<file path="src/rtl/mmcm_drp_ctrl.sv">
`default_nettype none
// ============================================================================
// Module   : mmcm_drp_ctrl
// Purpose  : Sequences masked read-modify-write DRP updates to an MMCM. The
//            MMCM is held in reset for the updates and then released, and the
//            controller waits for a synchronized lock before it reports done.
// Options  : MMCM_DRP_READBACK_EN adds a verify read after each DRP write.
// Revision : 1.0 - initial release
// ============================================================================
module mmcm_drp_ctrl #(
    parameter int DRDY_TIMEOUT_p = 64,
    parameter int LOCK_TIMEOUT_p = 100000,
    parameter int RST_HOLD_p     = 4
) (
    input  logic        i_clk,
    input  logic        i_rst,
    input  logic        i_req_valid,
    output logic        o_req_ready,
    input  logic [6:0]  i_req_addr,
    input  logic [15:0] i_req_mask,
    input  logic [15:0] i_req_data,
    input  logic        i_req_last,
    output logic        o_drp_den,
    output logic        o_drp_dwe,
    output logic [6:0]  o_drp_daddr,
    output logic [15:0] o_drp_di,
    input  logic [15:0] i_drp_do,
    input  logic        i_drp_drdy,
    output logic        o_mmcm_rst,
    input  logic        i_mmcm_locked,
    output logic        o_busy,
    output logic        o_done,
    output logic        o_err
);

    localparam int HOLD_W = $clog2(RST_HOLD_p + 1);
    localparam int DRDY_W = $clog2(DRDY_TIMEOUT_p + 1);
    localparam int LOCK_W = $clog2(LOCK_TIMEOUT_p + 1);

    localparam logic [HOLD_W-1:0] HOLD_LAST = HOLD_W'(RST_HOLD_p - 1);
    localparam logic [HOLD_W-1:0] HOLD_MAX  = HOLD_W'(RST_HOLD_p);
    localparam logic [DRDY_W-1:0] DRDY_LAST = DRDY_W'(DRDY_TIMEOUT_p - 1);
    localparam logic [DRDY_W-1:0] DRDY_MAX  = DRDY_W'(DRDY_TIMEOUT_p);
    localparam logic [LOCK_W-1:0] LOCK_LAST = LOCK_W'(LOCK_TIMEOUT_p - 1);
    localparam logic [LOCK_W-1:0] LOCK_MAX  = LOCK_W'(LOCK_TIMEOUT_p);

    typedef enum logic [3:0] {
        S_IDLE      = 4'd0,
        S_HOLD      = 4'd1,
        S_RD        = 4'd2,
        S_RD_WAIT   = 4'd3,
        S_WR        = 4'd4,
        S_WR_WAIT   = 4'd5,
`ifdef MMCM_DRP_READBACK_EN
        S_VFY       = 4'd6,
        S_VFY_WAIT  = 4'd7,
`endif
        S_NEXT      = 4'd8,
        S_RELEASE   = 4'd9,
        S_LOCK_WAIT = 4'd10
    } state_t;

    state_t             state_q, state_d;
    logic [6:0]         addr_q, addr_d;
    logic [15:0]        mask_q, mask_d;
    logic [15:0]        data_q, data_d;
    logic               last_q, last_d;
    logic [15:0]        di_q, di_d;
    logic               mmcm_rst_q, mmcm_rst_d;
    logic               done_q, done_d;
    logic               err_q, err_d;
    logic [HOLD_W-1:0]  hold_cnt_q, hold_cnt_d;
    logic [DRDY_W-1:0]  drdy_cnt_q, drdy_cnt_d;
    logic [LOCK_W-1:0]  lock_cnt_q, lock_cnt_d;
    logic               lock_meta_q, lock_sync_q;

    always_ff @(posedge i_clk or posedge i_rst) begin
        if (i_rst) begin
            state_q     <= S_IDLE;
            addr_q      <= '0;
            mask_q      <= '0;
            data_q      <= '0;
            last_q      <= 1'b0;
            di_q        <= '0;
            mmcm_rst_q  <= 1'b0;
            done_q      <= 1'b0;
            err_q       <= 1'b0;
            hold_cnt_q  <= '0;
            drdy_cnt_q  <= '0;
            lock_cnt_q  <= '0;
            lock_meta_q <= 1'b0;
            lock_sync_q <= 1'b0;
        end else begin
            state_q     <= state_d;
            addr_q      <= addr_d;
            mask_q      <= mask_d;
            data_q      <= data_d;
            last_q      <= last_d;
            di_q        <= di_d;
            mmcm_rst_q  <= mmcm_rst_d;
            done_q      <= done_d;
            err_q       <= err_d;
            hold_cnt_q  <= hold_cnt_d;
            drdy_cnt_q  <= drdy_cnt_d;
            lock_cnt_q  <= lock_cnt_d;
            lock_meta_q <= i_mmcm_locked;
            lock_sync_q <= lock_meta_q;
        end
    end

    always_comb begin
        state_d    = state_q;
        addr_d     = addr_q;
        mask_d     = mask_q;
        data_d     = data_q;
        last_d     = last_q;
        di_d       = di_q;
        mmcm_rst_d = mmcm_rst_q;
        done_d     = 1'b0;
        err_d      = err_q;
        hold_cnt_d = hold_cnt_q;
        drdy_cnt_d = drdy_cnt_q;
        lock_cnt_d = lock_cnt_q;

        case (state_q)
            S_IDLE: begin
                if (i_req_valid) begin
                    addr_d     = i_req_addr;
                    mask_d     = i_req_mask;
                    data_d     = i_req_data;
                    last_d     = i_req_last;
                    err_d      = 1'b0;
                    mmcm_rst_d = 1'b1;
                    hold_cnt_d = '0;
                    state_d    = S_HOLD;
                end
            end
            S_HOLD: begin
                if (hold_cnt_q == HOLD_LAST) begin
                    state_d = S_RD;
                end else begin
                    hold_cnt_d = (hold_cnt_q == HOLD_MAX) ? hold_cnt_q : hold_cnt_q + 1'b1;
                end
            end
            S_RD: begin
                drdy_cnt_d = '0;
                state_d    = S_RD_WAIT;
            end
            S_RD_WAIT: begin
                if (i_drp_drdy) begin
                    // Mask bit set keeps the current register bit.
                    di_d    = (i_drp_do & mask_q) | (data_q & ~mask_q);
                    state_d = S_WR;
                end else if (drdy_cnt_q == DRDY_LAST) begin
                    err_d   = 1'b1;
                    state_d = S_RELEASE;
                end else begin
                    drdy_cnt_d = (drdy_cnt_q == DRDY_MAX) ? drdy_cnt_q : drdy_cnt_q + 1'b1;
                end
            end
            S_WR: begin
                drdy_cnt_d = '0;
                state_d    = S_WR_WAIT;
            end
            S_WR_WAIT: begin
                if (i_drp_drdy) begin
`ifdef MMCM_DRP_READBACK_EN
                    state_d = S_VFY;
`else
                    state_d = last_q ? S_RELEASE : S_NEXT;
`endif
                end else if (drdy_cnt_q == DRDY_LAST) begin
                    err_d   = 1'b1;
                    state_d = S_RELEASE;
                end else begin
                    drdy_cnt_d = (drdy_cnt_q == DRDY_MAX) ? drdy_cnt_q : drdy_cnt_q + 1'b1;
                end
            end
`ifdef MMCM_DRP_READBACK_EN
            S_VFY: begin
                drdy_cnt_d = '0;
                state_d    = S_VFY_WAIT;
            end
            S_VFY_WAIT: begin
                if (i_drp_drdy) begin
                    // A verify miscompare is reported but does not stop the sequence.
                    if (i_drp_do != di_q) begin
                        err_d = 1'b1;
                    end
                    state_d = last_q ? S_RELEASE : S_NEXT;
                end else if (drdy_cnt_q == DRDY_LAST) begin
                    err_d   = 1'b1;
                    state_d = S_RELEASE;
                end else begin
                    drdy_cnt_d = (drdy_cnt_q == DRDY_MAX) ? drdy_cnt_q : drdy_cnt_q + 1'b1;
                end
            end
`endif
            S_NEXT: begin
                if (i_req_valid) begin
                    addr_d  = i_req_addr;
                    mask_d  = i_req_mask;
                    data_d  = i_req_data;
                    last_d  = i_req_last;
                    state_d = S_RD;
                end
            end
            S_RELEASE: begin
                mmcm_rst_d = 1'b0;
                lock_cnt_d = '0;
                state_d    = S_LOCK_WAIT;
            end
            S_LOCK_WAIT: begin
                if (lock_sync_q) begin
                    done_d  = 1'b1;
                    state_d = S_IDLE;
                end else if (lock_cnt_q == LOCK_LAST) begin
                    err_d   = 1'b1;
                    done_d  = 1'b1;
                    state_d = S_IDLE;
                end else begin
                    lock_cnt_d = (lock_cnt_q == LOCK_MAX) ? lock_cnt_q : lock_cnt_q + 1'b1;
                end
            end
            default: begin
                state_d = S_IDLE;
            end
        endcase
    end

    assign o_req_ready = (state_q == S_IDLE) || (state_q == S_NEXT);
    assign o_busy      = (state_q != S_IDLE);
`ifdef MMCM_DRP_READBACK_EN
    assign o_drp_den   = (state_q == S_RD) || (state_q == S_WR) || (state_q == S_VFY);
`else
    assign o_drp_den   = (state_q == S_RD) || (state_q == S_WR);
`endif
    assign o_drp_dwe   = (state_q == S_WR);
    assign o_drp_daddr = addr_q;
    assign o_drp_di    = di_q;
    assign o_mmcm_rst  = mmcm_rst_q;
    assign o_done      = done_q;
    assign o_err       = err_q;

endmodule
`default_nettype wire

</file>
<file path="config.mk">
export PLATFORM = ihp-sg13g2
export DESIGN_NAME = mmcm_drp_ctrl
export DESIGN_NICKNAME = d
export VERILOG_FILES = /design/src/rtl/mmcm_drp_ctrl.sv
export SDC_FILE = /design/constraint.sdc
export NUM_CORES = 1
export LEC_CHECK = 0
export BUFFER_PORTS_ARGS = -buffer_cell sg13g2_buf_2
export CAP_MARGIN = 25
export CELL_PAD_IN_SITES_DETAIL_PLACEMENT = 1
export CELL_PAD_IN_SITES_GLOBAL_PLACEMENT = 2
export CORE_AREA = 20 20 206 154
export DETAILED_ROUTE_END_ITERATION = 7
export DIE_AREA = 0 0 226 174
export PLACE_DENSITY_LB_ADDON = 0.1
export SETUP_SLACK_MARGIN = 0.02
export SLEW_MARGIN = 20
export SYNTH_ARGS = -nofsm -noshare
export SYNTH_HDL_FRONTEND = slang
export SYNTH_SLANG_ARGS = --single-unit
</file>
<file path="constraint.sdc">
create_clock -name i_clk -period 2.05 [get_ports i_clk]
set_input_delay 0.205 -clock i_clk [delete_from_list [all_inputs] [get_ports i_clk]]
set_output_delay 0.205 -clock i_clk [all_outputs]
set_load 0.02 [all_outputs]
</file>
<file path="ihp-sg13g2_excerpts/config.mk">
# Excerpt of ihp-sg13g2/config.mk
# The design's config.mk overrides what is set with ?=.
export DONT_USE_CELLS += \
sg13g2_lgcp_1 \
sg13g2_sighold \
sg13g2_slgcp_1 \
sg13g2_dfrbp_2
export CORE_MARGIN ?= 17.5
export PLACE_DENSITY ?= 0.65
export MIN_ROUTING_LAYER    ?= Metal2
export MAX_ROUTING_LAYER    ?= Metal5
</file>
<file path="ihp-sg13g2_excerpts/tech.lef">
# Excerpt of ihp-sg13g2/lef/sg13g2_tech.lef
LAYER Metal1
  TYPE ROUTING ;
  DIRECTION HORIZONTAL ;
  PITCH 0.42 ;
  WIDTH 0.16 ;
END Metal1
LAYER Metal2
  TYPE ROUTING ;
  DIRECTION VERTICAL ;
  PITCH 0.48 ;
  WIDTH 0.20 ;
END Metal2
LAYER Metal3
  TYPE ROUTING ;
  DIRECTION HORIZONTAL ;
  PITCH 0.42 ;
  WIDTH 0.20 ;
END Metal3
LAYER Metal4
  TYPE ROUTING ;
  DIRECTION VERTICAL ;
  PITCH 0.48 ;
  WIDTH 0.20 ;
END Metal4
LAYER Metal5
  TYPE ROUTING ;
  DIRECTION HORIZONTAL ;
  PITCH 0.42 ;
  WIDTH 0.20 ;
END Metal5
# Excerpt of ihp-sg13g2/lef/sg13g2_stdcell.lef
SITE CoreSite
  CLASS CORE ;
  SIZE 0.48 BY 3.78 ;
END CoreSite
</file>
<file path="ihp-sg13g2_excerpts/setRC.tcl">
# Excerpt of ihp-sg13g2/setRC.tcl
# kohm/um and pF/um, for estimates until the routed wires are extracted.
set_layer_rc -layer Metal2 -resistance 2.53519E-03 -capacitance 1.69121E-04
set_layer_rc -layer Metal3 -resistance 1.54329E-03 -capacitance 1.82832E-04
set_layer_rc -layer Metal4 -resistance 6.31424E-04 -capacitance 1.66454E-04
set_layer_rc -layer Metal5 -resistance 6.84051E-04 -capacitance 8.57431E-05
set_wire_rc -signal -resistance 2.07259E-03 -capacitance 1.73072E-04
set_wire_rc -clock -resistance 2.48603E-03 -capacitance 1.44812E-04
</file>
<file path="ihp-sg13g2_excerpts/cells.lib">
/* An excerpt, not the whole library; the values are those that the flow read. It holds, for a
   selection of cell families, the type with the most instances after synthesis of run 1. It also
   covers part of the worst setup path after layout of run 1. Some of that path's arcs have their
   delay table, with only the index points near the path's slews and loads. Other cells, attributes
   and tables are omitted. */
/* ihp-sg13g2/lib/sg13g2_stdcell_typ_1p20V_25C.lib */
library (sg13g2_stdcell_typ_1p20V_25C) {
  delay_model : table_lookup;
  capacitive_load_unit (1,pf);
  leakage_power_unit : "1pW";
  time_unit : "1ns";
  voltage_unit : "1V";
  nom_temperature : 25;
  nom_voltage : 1.2;
  operating_conditions (sg13g2_stdcell_typ_1p20V_25C) {
    process : 1;
    temperature : 25;
    voltage : 1.2;
  }
  lu_table_template (TIMING_DELAY_7x7ds1) {
    variable_1 : input_net_transition;
    variable_2 : total_output_net_capacitance;
  }
  cell (sg13g2_a21oi_1) {
    area : 9.072;
    cell_leakage_power : 114.477;
    pin (Y) {
      direction : "output";
      function : "!((A1*A2)+B1)";
    }
    pin (A1) {
      direction : "input";
      capacitance : 0.00301392;
    }
    pin (A2) {
      direction : "input";
      capacitance : 0.00304949;
    }
    pin (B1) {
      direction : "input";
      capacitance : 0.00287829;
    }
  }
  cell (sg13g2_buf_1) {
    area : 7.2576;
    pin (X) {
      direction : "output";
      function : "A";
      timing () {
        related_pin : "A";
        timing_sense : positive_unate;
        timing_type : combinational;
        cell_rise (TIMING_DELAY_7x7ds1) {
          index_1 ("0.0186, 0.0966");
          index_2 ("0.0234, 0.039");
          values ( \
            "0.115315, 0.158891", \
            "0.149228, 0.192875" \
          );
        }
      }
    }
    pin (A) {
      direction : "input";
      capacitance : 0.00226339;
    }
  }
  cell (sg13g2_buf_2) {
    area : 9.072;
    pin (X) {
      direction : "output";
      function : "A";
      timing () {
        related_pin : "A";
        timing_sense : positive_unate;
        timing_type : combinational;
        cell_rise (TIMING_DELAY_7x7ds1) {
          index_1 ("0.174, 0.3294, 0.6408");
          index_2 ("0.001, 0.0468");
          values ( \
            "0.117733, 0.190429", \
            "0.152792, 0.229717", \
            "0.200937, 0.287749" \
          );
        }
      }
    }
    pin (A) {
      direction : "input";
      capacitance : 0.00261926;
    }
  }
  cell (sg13g2_dfrbpq_1) {
    area : 48.9888;
    cell_leakage_power : 510.516;
    pin (Q) {
      direction : "output";
      function : "IQ";
      timing () {
        related_pin : "CLK";
        timing_sense : non_unate;
        timing_type : rising_edge;
        cell_rise (TIMING_DELAY_7x7ds1) {
          index_1 ("0.0186, 0.0966, 0.174");
          index_2 ("0.001, 0.0234, 0.039");
          values ( \
            "0.156312, 0.221556, 0.264872", \
            "0.193883, 0.259702, 0.303134", \
            "0.219552, 0.28525, 0.328671" \
          );
        }
      }
    }
    pin (CLK) {
      direction : "input";
      capacitance : 0.00276968;
    }
    pin (D) {
      direction : "input";
      capacitance : 0.00141962;
    }
    pin (RESET_B) {
      direction : "input";
      capacitance : 0.00508666;
    }
    ff (IQ,IQN) {
      clear : "RESET_B'";
      clocked_on : "CLK";
      next_state : "D";
    }
  }
  cell (sg13g2_mux2_1) {
    area : 18.144;
    cell_leakage_power : 246.339;
    pin (X) {
      direction : "output";
      function : "(!S*A0)+(S*A1)";
    }
    pin (A0) {
      direction : "input";
      capacitance : 0.00278055;
    }
    pin (A1) {
      direction : "input";
      capacitance : 0.00288461;
    }
    pin (S) {
      direction : "input";
      capacitance : 0.00505031;
    }
  }
  cell (sg13g2_nor2_1) {
    area : 7.2576;
    cell_leakage_power : 82.9235;
    pin (Y) {
      direction : "output";
      function : "!(A+B)";
    }
    pin (A) {
      direction : "input";
      capacitance : 0.00304068;
    }
    pin (B) {
      direction : "input";
      capacitance : 0.00291906;
    }
  }
  cell (sg13g2_nor3_2) {
    area : 16.3296;
    pin (Y) {
      direction : "output";
      function : "!(A+B+C)";
      timing () {
        related_pin : "C";
        timing_sense : negative_unate;
        timing_type : combinational;
        cell_rise (TIMING_DELAY_7x7ds1) {
          index_1 ("0.0186, 0.0966, 0.174");
          index_2 ("0.001, 0.0468");
          values ( \
            "0.0462979, 0.253526", \
            "0.0695274, 0.282839", \
            "0.0837911, 0.313448" \
          );
        }
      }
    }
    pin (A) {
      direction : "input";
      capacitance : 0.00575969;
    }
    pin (B) {
      direction : "input";
      capacitance : 0.0057518;
    }
    pin (C) {
      direction : "input";
      capacitance : 0.00557185;
    }
  }
  cell (sg13g2_xnor2_1) {
    area : 14.5152;
    pin (Y) {
      direction : "output";
      function : "!(A^B)";
      timing () {
        related_pin : "A";
        timing_sense : non_unate;
        timing_type : combinational;
        cell_fall (TIMING_DELAY_7x7ds1) {
          index_1 ("0.0966, 0.174, 0.3294");
          index_2 ("0.001, 0.0234");
          values ( \
            "0.0771565, 0.180533", \
            "0.0959418, 0.212407", \
            "0.121883, 0.265173" \
          );
        }
      }
    }
    pin (A) {
      direction : "input";
      capacitance : 0.00562179;
    }
    pin (B) {
      direction : "input";
      capacitance : 0.00508831;
    }
  }
}
</file>
Yosys cells after proc, flatten, opt, wreduce, memory -nomap -nowiden
Index checks and enable logic that the tools add are counted.
Cells by class
  add/subtract/negate cells: 3
  bitwise logic cells: 4
  multiplexer cells: 33
  eq/ne operators: 28
  reduce and logical (&&, ||, !) cells: 20
Operators with widths (number)
  2-to-1 mux 17 bit: 3
  one-hot mux 4 bit (9 select lines): 1
  == test 17 bit (second input constant): 2
  one-hot mux 17 bit (2 select lines): 1
  bitwise AND 16 bit: 2
  2-to-1 mux 4 bit: 8
  inequality test 2 bit (second input constant): 12
  2-to-1 mux 7 bit: 3
  adder 17 x 1 -> 17 bit (second input constant): 1
  inverter 16 bit: 1
  bitwise OR 16 bit: 1
  AND reduction 4 bit: 4
  one-hot mux 7 bit (2 select lines): 1
  == test 4 bit (second input constant): 3
  2-to-1 mux 1 bit: 10
  2-to-1 mux 3 bit: 3
  == test 4 x 2 -> 1 bit (second input constant): 2
  == test 4 x 3 -> 1 bit (second input constant): 2
  nonzero test 2 bit: 4
  adder 7 x 1 -> 7 bit (second input constant): 1
  == test 7 x 6 -> 1 bit (second input constant): 1
  == test 7 bit (second input constant): 1
  one-hot mux 3 bit (2 select lines): 1
  AND reduction 2 bit: 3
  14 further kinds: 17
Storage, ports and cells
  output and inout port bits: 30
  register bits: 92

Longest topological paths before layout
Gate-level depths: netlist of run 1.
  word-level depth: 5
  mapped depth: 8
  mapped depth without buffers: 5

Worst setup path before layout of run 1
OpenSTA, ideal clock, no wires.
  kind: register -> register
  start point: reg state_q[2]
  end point: reg addr_q[0] (netlist: o_drp_daddr[0])
  library setup time: 0.119 ns
  path buffers: 3
  data arrival time: 1.025 ns
  required time: 1.931 ns
  period minus slack after synthesis: 1.144 ns
  setup slack: 0.906 ns
  cell stages (with the launch flop): 7
  cell sequence: dfrbpq_1 -> buf_8 -> nor3_1 -> nand2_1 -> buf_4 -> buf_8 -> mux2_1
On the way
  longest elaborated chain between the ends: 3
  elaborated cells between the ends (all ways): 4
  classes of those cells: 1 x eq/ne; 3 x reduce/logical
RTL lines
  from (decl): RTL line 63  | state_t state_q, state_d;
  from (signal assigned): RTL line 94  | state_q <= state_d;
  == test 4 bit or zero test 4 bit (tied branches): RTL line 125  | case (state_q)
  OR reduction 2 bit (no source line) (*)
  AND reduction 2 bit (no source line) (*)
  to (signal assigned): RTL line 95  | addr_q <= addr_d;
  to (decl): RTL line 64  | logic [6:0] addr_q, addr_d;
Mark *: on every way between the ends. The rest lies on a longest branch, timed or not.
A chain may end at the register's enable or synchronous reset.

Worst setup path in the final report of run 1
  start point: reg state_q[2]
  end point: out o_drp_den
On the way
  longest elaborated chain between the ends: 2
  elaborated cells between the ends (all ways): 3
  classes of those cells: 2 x eq/ne; 1 x reduce/logical
RTL lines
  == test 4 x 2 -> 1 bit or == test 4 x 3 -> 1 bit (tied branches): RTL line 236  | assign o_drp_den = (state_q == S_RD) || (state_q == S_WR);
  logical OR 1 bit (*): RTL line 236
  to (decl): RTL line 23  | output logic o_drp_den,
Marked as above.

Cells and area after synthesis of run 1, for the excerpt's cell types
Cells by type
  dfrbpq_1: number 92, total area 4507.0 µm²
  a21oi_1: number 51, total area 462.7 µm²
  mux2_1: number 47, total area 852.8 µm²
  nor2_1: number 41, total area 297.6 µm²
  xnor2_1: number 6, total area 87.1 µm²
  nor3_2: number 5, total area 81.6 µm²
  buf_2: number 5, total area 45.4 µm²
  buf_1: number 5, total area 36.3 µm²
  types not in the excerpt (31): number 179, total area 1966.7 µm²
  total: number 431, total area 8337.1 µm²

Worst setup path after layout of run 1, arc by arc
With extracted wires. A load is pins plus wire; the timer also models wire resistance, so a delay can differ from the table's value at that load.
Launch
  kind: register -> output
  launch clock arrival: 0.2923 ns
Arc by arc
  dfrbpq_1: arc CLK to Q, transitions rise to rise, wire delay to the input 0.0000 ns, input transition 0.0281 ns, load 0.0175 pF, cell delay 0.2090 ns, output arrival 0.5012 ns
  buf_1: arc A to X, transitions rise to rise, wire delay to the input 0.0001 ns, input transition 0.0788 ns, load 0.0354 pF, cell delay 0.1749 ns, output arrival 0.6762 ns
  xnor2_1: arc A to Y, transitions rise to fall, wire delay to the input 0.0004 ns, input transition 0.1498 ns, load 0.0206 pF, cell delay 0.1881 ns, output arrival 0.8647 ns
  nor3_2: arc C to Y, transitions fall to rise, wire delay to the input 0.0001 ns, input transition 0.1458 ns, load 0.0370 pF, cell delay 0.2539 ns, output arrival 1.1188 ns
  buf_2: arc A to X, transitions rise to rise, wire delay to the input 0.0006 ns, input transition 0.2666 ns, load 0.0230 pF, cell delay 0.1744 ns, output arrival 1.2938 ns
At the end point
  data arrival time: 1.2942 ns
  required time: 1.8450 ns
  setup slack: 0.5508 ns

==> impl_metrics.ini, run 1 <==
[global_route]
grt-ovfl-total = 0
first_global_vias = 3947
grt_pass1_wl_um = 27010
antenna_found_initial = 0
grt_use_total_pct = 6.045
grt_max_degree = 17

[sta]
fanout_violations = 1
finalHoldViolCount = 0
rsz0062_at_grt = false
worst_slew_pin_slew_ps = 375.4
fmax_mhz = 667.0
tns_ps = 0
setup_viol = 0
fin_skew_ps = 2.744
holdWs_ps = 100.4
slew_headroom_pct = 85.03
fin_crit_ps = 1499
period_share_pct = 73.13
maxSlewViolCount = 0

[place]
dpl.hpwl_um = 13590
dp.cells = 536
port_buffers = 90
gp_congestion = 0.5424

[floorplanning]
num_tap_cells = 0
die_area_sq_um = 39320
ios = 91
rows = 34
fp.dieW_um = 226
coreArea_sq_um = 23870
die_h_um = 174
start_util_pct = 34.92

[power]
netSwitchingFraction_pct = 24.40
powerDensity_nw_per_um2 = 718.7
combPwrFrac_pct = 24.1
p_switching_mw = 1.719
power.share.sequential_pct = 51.4
cell_internal_pwr_mw = 5.325
p_leak_nw = 896.4
power_frac_clock_pct = 24.5
ir_drop_v = 0.007487

[setup_path]
critPathSlowestCell = nor3_2
cp.arrival_ps = 1290
cpPeakStageDelay_ps = 250
cp_cell_sequence = buf_1 > xnor2_1 > nor3_2 > buf_2
crit_path_start = state_q[2]$_DFFE_PP0P_
cp-end-kind = output pin
path_max_fanout = 8
cp-start-kind = register
rr_worst_depth = 5
r2r_end = data_q[5]$_DFFE_PP0P_
path_class = register to output pin
r2r_setup_slack_ps = 560
reg2reg_from = state_q[0]$_DFFE_PP0P_
worst_ep_required_time_ps = 1850

[finish]
layout_commonest_cell = buf_2
drive_above_1_share_pct = 23.66
antennaDiodeCount = 0
fin_cells = 558
syn2layout_area_growth_pct = 17.58
final_nets = 617
fin_util_pct = 41.06
layout_common_cells = buf_2, dfrbpq_1, a21oi_1, mux2_1, nor2_1

[clock_network]
hold_buffers = 1
cts.htree.levels = 4
clock-sinks = 92
clk_path_buf_depth = 2
cts-buffers-inserted = 17
post_cts_resized = 0
cts_tree = done
clock_latency_ps = 290
cts_setup_buffers = 0
root_buffer = buf_8
clk_pin_slew_worst_paths_ps = 30

[route]
ant_nets = 0
dr.pass1.iters = 4
drtIter0Drc = 89
drc = 0
post_drt_wl_per_cell_um = 31.17
num_vias = 3425
drt_wl_total_um = 17390
viasPerCell = 6.138

[run_status]
violations = max-fanout violations
outcome = finished with violations

[synth]
synth_area_sq_um = 8337
synth_cells = 431
ys_ff_latch = 92
avgSynthCellArea_sq_um = 19.34
ys_types = 39
yosys-top-cells-area = dfrbpq_1, mux2_1, a21oi_1
ys.flop_type = dfrbpq_1
yosysSeqAreaShare_pct = 54.06
synth_warnings = 1
synth_nets = 492
synth_top_cell_by_area = dfrbpq_1
synth_top_cell_area_share_pct = 54.06

[min_path]
whs_path_depth = 2
hp-start = i_req_mask[15]
worstHoldEndpoint = mask_q[15]$_DFFE_PP0P_
hold_class = primary input to register

[job]
cap_violations = 0
-- power groups by stage --
stage | combinational [mW] | clock (mW) | sequential [mW]
after global routing | 1.88 | 1.83 | 3.68
after CTS | 1.73 | 1.77 | 3.64
after floorplan | 1.24 | 0 | 3.67
final | 1.70 | 1.73 | 3.62
after global placement | 1.71 | 0 | 3.64
after detailed placement | 1.73 | 0 | 3.65
-- layout make-up --
type                       instances  area, sq um
sequential                        92         4507
clock inverter                     4        21.77
multi-input combinational        298         3302
clock buffer                      17        749.3
timing repair buffer             133         1145
inverter                          14        78.02
fill                            1605        14070
-- cells by family (layout without fill, tap and decap cells) --
logic type	after synthesis	after routing	synth area share, %
buf+inv	41	168	6.333
flops	92	92	54.06
compound gates	80	80	8.987
xor+xnor	9	9	1.567
mux	48	48	10.47
simple gates	161	161	18.59
-- Yosys cell counts, types with 4 or more instances --
cell type	count
dfrbpq_1	92
a21oi_1	51
mux2_1	47
nor2_1	41
nor2b_1	28
o21ai_1	23
inv_1	13
nand3_1	13
buf_8	10
nand4_1	10
nand2_1	9
nor3_1	9
and2_1	7
buf_4	6
nand2b_1	6
xnor2_1	6
buf_1	5
buf_2	5
nor3_2	5
nor4_1	5
or3_1	5
and3_1	4
nor2_2	4
or3_2	4
-- state kept, by name, indices dropped and copies added (netlist names) --
name         count
data_q          16
lock_cnt_q      17
o_done           1
drdy_cnt_q       7
lock_meta_q      1
o_mmcm_rst       1
o_drp_di        16
o_drp_daddr      7
o_err            1
last_q           1
lock_sync_q      1
hold_cnt_q       3
state_q          4
mask_q          16
-- worst max-delay path, delay by kind of cell, from the launching register on --
kind | cells | cell delay, ps
xor gates and xnor gates | 1 | 190
buffers and inverters | 2 | 340
DFF | 1 | 210
and+or+nand+nor | 1 | 250
-- layer usage --
| metal | up-vias | global-route usage [%] | routed length [um] |
|---|---|---|---|
| Metal5 | - | 0 | 0 |
| Metal2 | 1597 | 13.04 | 8523 |
| Metal4 | 0 | 0 | 5 |
| Metal1 | 1824 | - | - |
| Metal3 | 4 | 11.28 | 8864 |
-- worst max path at each step --
stage / endpoint / slack (ps) / depth (start not counted)
after floorplan: data_q[0]$_DFFE_PP0P_ / 50 / 1
after global placement: o_drp_daddr[0]$_DFFE_PP0P_ / 530 / 4
after detailed placement: o_drp_daddr[0]$_DFFE_PP0P_ / 490 / 4
after CTS: data_q[14]$_DFFE_PP0P_ / 480 / 4
after global routing: mask_q[6]$_DFFE_PP0P_ / 320 / 5
final: o_drp_den / 550 / 4
-- stage by stage --
stage / setup WS (ps) / total power, mW / instance area [sq um]
6_report: 550.8 / 7.045 / 9803
5_1_grt: 317.3 / 7.399 / 9803
4_1_cts: 476.2 / 7.136 / 9803
3_5_place_dp: 492.0 / 5.377 / 9016
3_3_place_gp: 534.5 / 5.355 / 9016
2_1_floorplan: 48.94 / 4.910 / 8337
(Power assumes the default switching activity.)
==> run 2: changes to the inputs <==
--- a/config.mk
+++ b/config.mk
@@ -5,13 +5,14 @@
 export SDC_FILE = /design/constraint.sdc
 export NUM_CORES = 1
 export LEC_CHECK = 0
+export ABC_AREA = 1
 export BUFFER_PORTS_ARGS = -buffer_cell sg13g2_buf_2
 export CAP_MARGIN = 25
 export CELL_PAD_IN_SITES_DETAIL_PLACEMENT = 1
 export CELL_PAD_IN_SITES_GLOBAL_PLACEMENT = 2
-export CORE_AREA = 20 20 206 154
+export CORE_AREA = 20 20 203 151
 export DETAILED_ROUTE_END_ITERATION = 7
-export DIE_AREA = 0 0 226 174
+export DIE_AREA = 0 0 223 171
 export PLACE_DENSITY_LB_ADDON = 0.1
 export SETUP_SLACK_MARGIN = 0.02
 export SLEW_MARGIN = 20
==> constraint.sdc (replaced) <==
create_clock -name i_clk -period 1.33 [get_ports i_clk]
set_input_delay 0.133 -clock i_clk [delete_from_list [all_inputs] [get_ports i_clk]]
set_output_delay 0.133 -clock i_clk [all_outputs]
set_load 0.02 [all_outputs]
==> impl_metrics.ini, run 2 <==
[run_status]
outcome = finished with violations
violations = max-fanout violations

[sta]
fanout_violations = 1
setup_viol = 0
fmax_mhz = 765.8
rsz0062_at_grt = true
fin_crit_ps = 1306
slew_headroom_pct = 90.42
period_share_pct = 98.18
fin_skew_ps = 9.472
tns_ps = 0
worst_slew_pin_slew_ps = 240.3
maxSlewViolCount = 0
holdWs_ps = 30.89
finalHoldViolCount = 0

[synth]
synth_warnings = 1
synth_nets = 473
ys.flop_type = dfrbpq_1
avgSynthCellArea_sq_um = 18.41
synthTopCellsByCount = dfrbpq_1, nor2_1, mux2_1, nand2_1, inv_1
yosys-top-cells-area = dfrbpq_1, mux2_1, nor2_1
ys_types = 27
synth_area_sq_um = 7584
ys_ff_latch = 92
synth_top_cell_area_share_pct = 59.43
synth_top_cell_by_area = dfrbpq_1
synth_cells = 412
yosysMostFrequentCell = dfrbpq_1
yosysSeqAreaShare_pct = 59.43

[floorplanning]
ios = 91
rows = 33
fp.dieW_um = 223
coreArea_sq_um = 22750
start_util_pct = 33.33
die_h_um = 171
num_tap_cells = 0
die_area_sq_um = 38130

[global_route]
first_global_vias = 3772
antenna_found_initial = 0
grt-ovfl-total = 0
grt_use_total_pct = 5.580
grt_pass1_wl_um = 24180
grt_max_degree = 17

[setup_path]
cpLargestDelayFamily = simple AND/OR/NAND/NOR gates
path_class = register to register
cp-start-kind = register
cp-end-kind = register
cpPeakStageDelay_ps = 200
worst_ep_required_time_ps = 1500
critPathSlowestCell = dfrbpq_2
cp_cell_sequence = inv_4 > nand4_1 > buf_2 > a21oi_2 > nand2_2 > buf_1 > inv_2 > nand3_1 > buf_4 > nor2b_2 > nor2_2 > nor3_2
cp.arrival_ps = 1480
crit_buf_inv = 5
r2r_setup_slack_ps = 20
path_max_fanout = 6
reg2reg_from = state_q[2]$_DFFE_PP0P_
rr_worst_depth = 12
r2r_end = lock_cnt_q[10]$_DFFE_PP0P_

[power]
combPwrFrac_pct = 23.5
p_switching_mw = 2.480
cell_internal_pwr_mw = 8.173
p_leak_nw = 813.4
netSwitchingFraction_pct = 23.28
power_frac_clock_pct = 24.8
power.share.sequential_pct = 51.7
p_total_mw = 10.65
ir_drop_v = 0.01222
powerDensity_nw_per_um2 = 1060

[finish]
top_register = lock_cnt_q
drive_above_1_share_pct = 30.58
final_nets = 664
layout_common_cells = buf_2, dfrbpq_1, buf_1, nor2_1, mux2_1
layout_commonest_cell = buf_2
syn2layout_area_growth_pct = 32.51
finalInstanceArea_sq_um = 10050
n_fill_cell = 1520
largest_reg_flops = 17
fin_cells = 605
antennaDiodeCount = 0

[route]
route.metal3.wl_um = 7356
viasPerCell = 5.588
drt-metal2-wl_um = 8554
drtIter0Drc = 113
post_drt_wl_per_cell_um = 26.45
dr_wl_metal4_um = 88
drt_wl_total_um = 16000
num_vias = 3381
ant_nets = 0
dr.pass1.iters = 6
drc = 0

[place]
place_area_sq_um = 8876
gp_congestion = 0.4931
port_buffers = 90
dpl.hpwl_um = 12620
dp.cells = 558

[min_path]
hold_class = primary input to register
whs_path_depth = 2
worstHoldEndpoint = mask_q[0]$_DFFE_PP0P_
hp-start = i_req_mask[0]

[clock_network]
clock_latency_ps = 300
clock-sinks = 92
root_buffer = buf_8
clk_path_buf_depth = 2
cts-buffers-inserted = 17
cts_tree = done
clk_pin_slew_worst_paths_ps = 30
cts.htree.levels = 4

[job]
cap_violations = 0
-- run 2: cell count changes after synthesis, moves of 11 or more --
cell / delta
nand2b_1: +11
nor2b_1: -23
nor3_1: +16
nand2_1: +25
inv_1: +19
a21oi_1: -27
nor2_1: +14
-- run 2: metrics by stage --
| stage | util [%] | setup slack [ps] |
|---|---|---|
| final | 44.17 | 24.22 |
| after global routing | 44.17 | -50.64 |
| after CTS | 42.85 | 22.16 |
| after detailed placement | 39.01 | -10.31 |
| after global placement | 39.01 | 19.65 |
| after floorplan | - | 68.46 |
-- run 2: repair_timing --
item / in CTS / in global routing
cloned: 0 / 0
endpoints found under the hold margin: 3 / 1
resized for setup: 8 / 41
setup buffers: 4 / 18
setup endpoints to repair: 27 / 45
hold buffers: 3 / 1
pin swaps: 2 / 14
-- run 2: area by class of cell --
class,count,area (sq um),area share [%]
Timing Repair Buffer,181,1604,15.96
Multi-Input combinational cell,276,2930,29.16
Clock inverter,4,21.77,0.2166
Inverter,35,226.8,2.257
Sequential cell,92,4518,44.95
Clock buffer,17,749.3,7.456
-- run 2: kinds of logic after synthesis --
logic type,Yosys count,synth area share [%]
mux,40,9.569
compound gates,58,7.344
flops,92,59.43
simple gates,178,20.07
buf+inv,44,3.589
-- run 2: worst max path at each step --
| stage | startpoint | endpoint | slack, ps | depth (start not counted) |
|---|---|---|---|---|
| 2_1_floorplan | state_q[0]$_DFFE_PP0P_ | lock_cnt_q[11]$_DFFE_PP0P_ | 70 | 10 |
| 3_3_place_gp | state_q[1]$_DFFE_PP0P_ | lock_cnt_q[4]$_DFFE_PP0P_ | 20 | 9 |
| 3_5_place_dp | state_q[0]$_DFFE_PP0P_ | data_q[1]$_DFFE_PP0P_ | -10 | 8 |
| 4_1_cts | lock_cnt_q[10]$_DFFE_PP0P_ | lock_cnt_q[6]$_DFFE_PP0P_ | 20 | 13 |
| 5_1_grt | state_q[0]$_DFFE_PP0P_ | drdy_cnt_q[3]$_DFFE_PP0P_ | -50 | 13 |
| 6_report | state_q[2]$_DFFE_PP0P_ | lock_cnt_q[10]$_DFFE_PP0P_ | 20 | 12 |
-- run 2: power by group through the flow --
stage | Combinational, mW | Sequential (mW) | Clock, mW
finish | 2.50 | 5.51 | 2.64
global route | 2.77 | 5.61 | 2.80
CTS | 2.44 | 5.53 | 2.70
detailed placement | 2.40 | 5.54 | 0
global placement | 2.37 | 5.53 | 0
floorplan | 1.32 | 5.64 | 0
-- run 2: metal layers --
layer   global-route usage, %  up-vias  part of all wire (%)
Metal1                      -     1845                     -
Metal2                  13.10     1528                    53
Metal3                  9.569        8                    46
Metal4                      0        0                  0.55
Metal5                      0        -                     0
